===== src/rtl/sram_port_arbiter.sv =====
// rtl/sram_port_arbiter.sv - round-robin arbiter sharing one SRAM controller port between IF and LS
//
// Purpose: two requesters (instruction fetch, load/store) share a single SRAM
// controller port. One transaction at a time: IDLE -> GRANT_x -> RESP -> IDLE.
// A grant that sees no mem_ack for TIMEOUT cycles is aborted with a zero result
// and an err pulse.
//
// Ports:
//   clk, rstn                     clock, asynchronous active-low reset
//   if_req/if_addr                instruction-fetch request (read-only)
//   if_rdata/if_ack               instruction-fetch response
//   ls_req/ls_we/ls_addr/
//   ls_wdata/ls_bmask             load/store request
//   ls_rdata/ls_ack               load/store response (rdata is 0 for writes)
//   mem_req/mem_we/mem_addr/
//   mem_wdata/mem_bmask           request to the SRAM controller
//   mem_rdata/mem_ack             response from the SRAM controller
//   stall                         pipeline freeze while any request is unserved
//   err                           one-cycle pulse on timeout abort

module sram_port_arbiter #(
  parameter int ADDR_W  = 18,
  parameter int DATA_W  = 32,
  parameter int TIMEOUT = 64
) (
  input  logic                  clk,
  input  logic                  rstn,

  input  logic                  if_req,
  input  logic [ADDR_W-1:0]     if_addr,
  output logic [DATA_W-1:0]     if_rdata,
  output logic                  if_ack,

  input  logic                  ls_req,
  input  logic                  ls_we,
  input  logic [ADDR_W-1:0]     ls_addr,
  input  logic [DATA_W-1:0]     ls_wdata,
  input  logic [DATA_W/8-1:0]   ls_bmask,
  output logic [DATA_W-1:0]     ls_rdata,
  output logic                  ls_ack,

  output logic                  mem_req,
  output logic                  mem_we,
  output logic [ADDR_W-1:0]     mem_addr,
  output logic [DATA_W-1:0]     mem_wdata,
  output logic [DATA_W/8-1:0]   mem_bmask,
  input  logic [DATA_W-1:0]     mem_rdata,
  input  logic                  mem_ack,

  output logic                  stall,
  output logic                  err
);

  typedef enum logic [1:0] {
    IDLE     = 2'd0,
    GRANT_IF = 2'd1,
    GRANT_LS = 2'd2,
    RESP     = 2'd3
  } state_t;

  localparam logic [7:0] CNT_LAST = 8'(TIMEOUT - 1);

  state_t                state;
  logic                  last_ls;   // 1: LS was granted most recently
  logic [7:0]            cnt;
  logic                  we_q;
  logic [ADDR_W-1:0]     addr_q;
  logic [DATA_W-1:0]     wdata_q;
  logic [DATA_W/8-1:0]   bmask_q;

  // IF wins a tie only when LS was served last.
  logic grant_if;
  logic grant_ls;
  logic timed_out;
  logic [DATA_W-1:0] result;

  assign grant_if  = if_req && (!ls_req || last_ls);
  assign grant_ls  = ls_req && !grant_if;
  // An ack in the final counted cycle takes priority over the abort.
  assign timed_out = !mem_ack && (cnt == CNT_LAST);
  assign result    = mem_ack ? mem_rdata : '0;

  assign mem_we    = we_q;
  assign mem_addr  = addr_q;
  assign mem_wdata = wdata_q;
  assign mem_bmask = bmask_q;

  assign stall = (if_req & ~if_ack) | (ls_req & ~ls_ack);

  always_ff @(posedge clk or negedge rstn) begin
    if (!rstn) begin
      state    <= IDLE;
      last_ls  <= 1'b0;
      cnt      <= '0;
      we_q     <= 1'b0;
      addr_q   <= '0;
      wdata_q  <= '0;
      bmask_q  <= '0;
      mem_req  <= 1'b0;
      if_ack   <= 1'b0;
      ls_ack   <= 1'b0;
      err      <= 1'b0;
      if_rdata <= '0;
      ls_rdata <= '0;
    end else begin
      if_ack <= 1'b0;
      ls_ack <= 1'b0;
      err    <= 1'b0;

      case (state)
        IDLE: begin
          if (grant_if) begin
            state   <= GRANT_IF;
            last_ls <= 1'b0;
            cnt     <= '0;
            we_q    <= 1'b0;
            addr_q  <= if_addr;
            wdata_q <= '0;
            bmask_q <= '1;
            mem_req <= 1'b1;
          end else if (grant_ls) begin
            state   <= GRANT_LS;
            last_ls <= 1'b1;
            cnt     <= '0;
            we_q    <= ls_we;
            addr_q  <= ls_addr;
            wdata_q <= ls_wdata;
            bmask_q <= ls_bmask;
            mem_req <= 1'b1;
          end
        end

        GRANT_IF, GRANT_LS: begin
          if (mem_ack || timed_out) begin
            state   <= RESP;
            mem_req <= 1'b0;
            err     <= timed_out;
            if (state == GRANT_IF) begin
              if_ack   <= 1'b1;
              if_rdata <= result;
            end else begin
              ls_ack   <= 1'b1;
              ls_rdata <= we_q ? '0 : result;
            end
          end else begin
            cnt <= cnt + 8'd1;
          end
        end

        RESP: begin
          state <= IDLE;
        end

        default: begin
          state   <= IDLE;
          mem_req <= 1'b0;
        end
      endcase
    end
  end

endmodule


===== config.mk =====
export PLATFORM = asap7
export DESIGN_NAME = sram_port_arbiter
export DESIGN_NICKNAME = d
export VERILOG_FILES = /design/src/rtl/sram_port_arbiter.sv
export SDC_FILE = /design/constraint.sdc
export NUM_CORES = 1
export LEC_CHECK = 0
export CAP_MARGIN = 10
export CORE_MARGIN = 0.75
export CORE_UTILIZATION = 57
export CORNER = BC
export DETAILED_ROUTE_END_ITERATION = 10
export DONT_BUFFER_PORTS = 1
export PLACE_DENSITY = 0.75
export SETUP_SLACK_MARGIN = 40.0
export SLEW_MARGIN = 30
export SYNTH_ARGS = -nofsm -noshare
export SYNTH_HDL_FRONTEND = slang
export SYNTH_SLANG_ARGS = --single-unit
export TNS_END_PERCENT = 50

===== constraint.sdc =====
# times in ps, capacitances in fF
create_clock -name clk -period 420 [get_ports clk]
set_input_delay 84 -clock clk [delete_from_list [all_inputs] [get_ports clk]]
set_output_delay 84 -clock clk [all_outputs]
set_load 1 [all_outputs]

==> results of run 1 <==
[cell usage in the layout (no fill, tap or decap), drive strengths merged, types with 5 or more instances in the layout]
cell type,instances
OA211,7
INV,151
AOI211,19
AND2,5
AOI22,5
AO32,32
TIEHI,134
DFFASRHQN,134
NAND2,6
AOI21,18
AO22,35
BUF,24
AND4,8
AND3,24
OR3,7
AO21,40
AND5,33
[power by group]
group	internal (mW)	total, mW	switching [mW]
clock network	0.300	0.513	0.212
logic	0.278	0.694	0.416
registers	0.755	0.871	0.116
total	1.33	2.08	0.744
[worst max-delay path by stage]
stage | startpoint | to | cells after the start
after global placement | if_req | mem_addr[16]$_DFFE_PN0P_ | 5
final | mem_we$_DFFE_PN0P_ | mem_we | 1
after floorplan | if_req | stall | 3
after CTS | mem_we$_DFFE_PN0P_ | mem_we | 1
after detailed placement | if_req | mem_addr[15]$_DFFE_PN0P_ | 5
after global routing | mem_we$_DFFE_PN0P_ | mem_we | 1
[through the flow]
step,power (mW),cell area (um^2)
3_5_place_dp,1.57,94.9
4_1_cts,2.08,100
6_report,2.08,100
5_1_grt,2.14,100
3_3_place_gp,1.55,94.9
2_1_floorplan,1.51,95.2
[cell usage after synthesis, types with 5 or more instances]
cell type | count | area, um^2
DFFASRHQNx1 | 134 | 50.8
AND3x1 | 24 | 2.10
AO21x1 | 10 | 0.875
OA211x2 | 7 | 0.816
AO32x1 | 32 | 3.73
INVx1 | 141 | 6.17
AND2x2 | 5 | 0.437
AOI21x1 | 18 | 2.10
NAND2x1 | 6 | 0.525
OR3x1 | 7 | 0.612
AOI22x1 | 5 | 0.729
AO21x2 | 30 | 3.06
AND4x1 | 8 | 0.816
AOI211x1 | 19 | 3.32
AND5x1 | 33 | 3.85
BUFx2 | 41 | 2.99
AO22x1 | 35 | 4.59
[kinds of logic (layout without fill, tap and decap cells)]
kind of cell              Yosys count  in the layout  synth area share
AOI/OAI and AO/OA                 159            159             0.219
xor gates and xnor gates            2              2           0.00359
buffers and inverters             185            176             0.107
DFF                               134            134             0.568
other                               1            134          0.000489
and+or+nand+nor                    91             91             0.102
[per-layer routing]
metal	vias up	wire [um]	global-route usage	part of all wire
M6	0	0	0	0
M1	2071	-	-	-
M5	0	121	0.0438	0.064
M7	-	0	0	0
M2	3214	578	0.249	0.31
M3	764	824	0.211	0.44
M4	146	352	0.0737	0.19
[registers in the layout, indices dropped and copies added (netlist names)]
| name | flops |
|---|---|
| mem_bmask | 4 |
| state | 2 |
| mem_req | 1 |
| if_rdata | 32 |
| if_ack | 1 |
| err | 1 |
| ls_rdata | 32 |
| ls_ack | 1 |
| mem_wdata | 32 |
| mem_addr | 18 |
| last_ls | 1 |
| cnt | 8 |
| mem_we | 1 |
[layout make-up]
type,instances,area (um^2)
Clock inverter,11,1.25
Multi-Input combinational cell,252,29.0
Fill cell,752,54.6
Tie cell,134,5.86
Tap cell,92,2.68
Clock buffer,21,4.24
Inverter,141,6.17
Timing Repair Buffer,3,0.321
Sequential cell,134,50.8
==> out/metrics.yaml, run 1 <==
status: "completed"
cp_top_family: "flip-flops"
finalMaxSlewViolations: 0
synth_ff_type: "DFFASRHQNx1"
r2r_end: "ls_rdata[22]$_DFFE_PN0P_"
cts_buffers: 17
ant_nets: 0
r2r_cells: 4
worst_ep_arrival_time_ps: 192
wire_per_inst_um: 2.38
core_um2: 155
hold_ws_ps: 5.85
crit_type: "flip-flop to output port"
vdd_drop_max_v: 0.00433
cts.htree.levels: 4
cp_max_fo: 33
dp_cells: 756
synth_area_um2: 89.4
worst_pin_slew_ps: 210
clock.fmax_mhz: 3630
synth_cell_type_count: 28
post-route-util: 0.648
setup_viol: 0
cts_tree: "done"
portBuffers: 0
power.leakage_nw: 38.1
place_hpwl_mm: 1.32
nets: 793
fp.dieH_um: 14.0
ys_seq_elements: 134
grt_first_pass_wirelength_mm: 2.89
cp.required_ps: 336
r2r_slack_ps: 168
drtPass1Iterations: 4
ctsLongestPathBuffers: 2
hold_violations: 0
place.gp.congestion: 0.581
start_util: 0.577
cts_sinks: 134
p_per_area_nw_per_um2: 20700
cts.repair.resized: 0
drt_wl_total_mm: 1.88
post-cts-setup-buffers: 0
post_cts_hold_buffer_count: 0
placementRows: 46
clk_pin_slew_ps: 12
finalSetupTns_ps: 0
cp-start-kind: "flip-flop"
slowest_stage: "DFFASRHQNx1"
die_w_um: 14.0
finalClockSkew_ps: 3.73
instances_no_fill: 788
first_iter_violations: 179
cap_violations: 0
synthCells: 572
synth-seq-area-share: 0.568
worst-path-buf-inv: 1
area_growth_pct: 12.2
dieArea_um2: 197
rr_startpoint: "state[1]$_DFFE_PN0P_"
yosysWarnings: 1
slew_headroom: 0.345
drc: 0
setup_ws_ps: 144
vias_per_cell: 7.86
clockRootBuffer: "BUFx4"
path_cells: "INVx1"
grt_util_all_layers: 0.116
syn_avg_cell_area_um2: 0.156
worstSetupEndpointType: "output port"
min_period_ps: 276
drive_above_1_share: 0.121
grt_pass1_vias: 5569
grt.overflow.total: 0
diodes: 0
rsz0062_at_grt: "false"
pre_cts_slack_ps: 159
async_reset_ff_frac: 1.00
crit_path_max_incr_delay_ps: 97
clk_latency_ps: 62
grt_max_degree: 135
vias: 6195
min_period_over_period: 0.656
pin_count: 234
hp-class: "primary input to asynchronous set/reset pin"
No activity file was read; power rests on OpenSTA's default activity.
==> inputs of run 2 (changes only) <==
--- a/config.mk
+++ b/config.mk
@@ -11,7 +11,7 @@
 export CORNER = BC
 export DETAILED_ROUTE_END_ITERATION = 10
 export DONT_BUFFER_PORTS = 1
-export PLACE_DENSITY = 0.75
+export PLACE_DENSITY = 0.78
 export SETUP_SLACK_MARGIN = 40.0
 export SLEW_MARGIN = 30
 export SYNTH_ARGS = -nofsm -noshare
==> constraint.sdc (replaced) <==
# times in ps, capacitances in fF
create_clock -name clk -period 240 [get_ports clk]
set_input_delay 48 -clock clk [delete_from_list [all_inputs] [get_ports clk]]
set_output_delay 48 -clock clk [all_outputs]
set_load 1 [all_outputs]
==> out/metrics.yaml, run 2 (synthesis results as in run 1) <==
grt.overflow.total: 0  # unchanged
cts.htree.levels: 4  # unchanged
ctsLongestPathBuffers: 2  # unchanged
grt_max_degree: 135  # unchanged
clk_latency_ps: 60  # about the same
area_growth_pct: 28.0
hold_violations: 16  # +16
pin_count: 234  # unchanged
slew_headroom: 0.137  # -0.208
p_per_area_nw_per_um2: 33900  # +64%
place_area_um2: 95.6  # +0.80%
finalMaxSlewViolations: 0  # unchanged
drc: 0  # unchanged
core_um2: 155  # unchanged
grt_pass1_vias: 6638  # +19%
post-route-util: 0.739  # +0.0910
cp.required_ps: 296  # -40 ps
die_w_um: 14.0  # unchanged
power.leakage_nw: 48.1  # +26%
r2r_slack_ps: 37  # -131 ps
instances_no_fill: 971  # +23%
crit_type: "flip-flop to flip-flop"
crit_start: "cnt[0]$_DFFE_PN0P_"
wire_per_inst_um: 2.32  # -2.4%
vias_per_cell: 7.53  # -4.2%
hold_ws_ps: -6.24  # -12.1 ps
r2r_cells: 4  # unchanged
cts_buffers: 17  # unchanged
first_iter_violations: 273  # +53%
grt_first_pass_wirelength_mm: 3.44  # +19%
drive_above_1_share: 0.304  # +0.183
worstSetupEndpointType: "flip-flop"
slowest_stage: "DFFASRHQNx1"
vias: 7315  # +18%
start_util: 0.577  # unchanged
setup_viol: 0  # unchanged
finalClockSkew_ps: 3.55  # -0.184 ps
place.gp.congestion: 0.591  # +1.6%
fin_area_um2: 114  # +14%
mostFrequentLayoutCell: "BUFx2"
cap_violations: 0  # unchanged
worst_pin_slew_ps: 276  # +66.6 ps
rsz0062_at_grt: "true"
worst_ep_arrival_time_ps: 258  # +67 ps
hp-class: "primary input to asynchronous set/reset pin"
r2r_end: "ls_rdata[19]$_DFFE_PN0P_"
grt_util_all_layers: 0.139  # +0.0232
finalPower_mw: 3.88  # +87%
place_hpwl_mm: 1.34  # +1.5%
cp-start-kind: "flip-flop"
cpMostUsedCell: "AO21x2"
drtPass1Iterations: 6  # +2
min_period_over_period: 0.844
placementRows: 46  # unchanged
cts_tree: "done"
vdd_drop_max_v: 0.0107  # +150%
clock.fmax_mhz: 4940
portBuffers: 0  # unchanged
cts_sinks: 134  # unchanged
clockRootBuffer: "BUFx4"
dp_cells: 764  # +1.1%
setup_ws_ps: 37.4  # -107 ps
min_period_ps: 203
nets: 976  # +23%
clk_pin_slew_ps: 12  # about the same
finalSetupTns_ps: 0  # unchanged
status: "finished with violations"
cp_max_fo: 8  # -76%
layout_common_cells: "160 x BUFx2, 141 x INVx1, 134 x DFFASRHQNx1, 134 x TIEHIx1, 35 x AO22x1"
rr_startpoint: "cnt[0]$_DFFE_PN0P_"
ant_nets: 0  # unchanged
diodes: 0  # unchanged
crit_path_max_incr_delay_ps: 50  # -47 ps
fp.dieH_um: 14.0  # unchanged
path_cells: "OR5x1 > OR4x2 > AO21x2 > AO21x2"
violations: "hold timing"
drt_wl_total_mm: 2.26  # +20%
dieArea_um2: 197  # unchanged
pre_cts_slack_ps: 2.69  # -156 ps
-- run 2: cell types whose count changed in the layout (fill, tap and decap cells not counted), sizes merged --
cell | before | now
INV | 151 | 149
AO21 | 40 | 44
CKINVDC | 1 | 0
BUF | 24 | 206
-- run 2: critical path: cells and delay by family, from the launching register on --
kind | cells | cell delay [ps]
compound gates | 2 | 55
flops | 1 | 50
simple gates | 2 | 91
-- run 2: final cells by class --
class                   instances  area, um^2
flip-flops and latches        134        50.8
tie cells                     134        5.86
well taps                      92        2.68
multi-input cells             256        29.6
clock inverters                 8       0.700
repair buffers                182        13.9
inverters                     141        6.17
fillers                       668        40.5
clock buffers                  24        4.72
-- run 2: where the power goes --
| part | switching (mW) | total, mW | internal (mW) |
|---|---|---|---|
| Combinational | 0.844 | 1.46 | 0.617 |
| Clock | 0.350 | 0.915 | 0.566 |
| Sequential | 0.178 | 1.50 | 1.32 |
| Total | 1.37 | 3.88 | 2.51 |
-- run 2: how the worst max path moves through the flow --
| stage | to | slack [ps] | depth (start not counted) |
|---|---|---|---|
| floorplan | ls_rdata[23]$_DFFE_PN0P_ | 33 | 5 |
| global placement | ls_rdata[19]$_DFFE_PN0P_ | 6 | 4 |
| detailed placement | ls_rdata[23]$_DFFE_PN0P_ | 3 | 4 |
| CTS | state[1]$_DFFE_PN0P_ | 37 | 6 |
| global route | ls_rdata[19]$_DFFE_PN0P_ | 34 | 4 |
| finish | ls_rdata[19]$_DFFE_PN0P_ | 37 | 4 |
-- run 2: repair_timing --
item                                    4_1_cts  5_1_grt
pin swaps                                     3        8
hold endpoints to repair                    221        4
hold buffers                                156        4
setup buffers                                 9        2
cloned                                        4        0
endpoints found under the setup margin       59       70
-- run 2: metal layers --
layer | vias to the layer above | wire (um) | GRT usage
M7 | - | 0 | 0
M6 | 0 | 0 | 0
M5 | 2 | 117 | 0.0463
M4 | 146 | 425 | 0.0631
M3 | 921 | 1090 | 0.280
M2 | 3801 | 625 | 0.296
M1 | 2445 | - | -
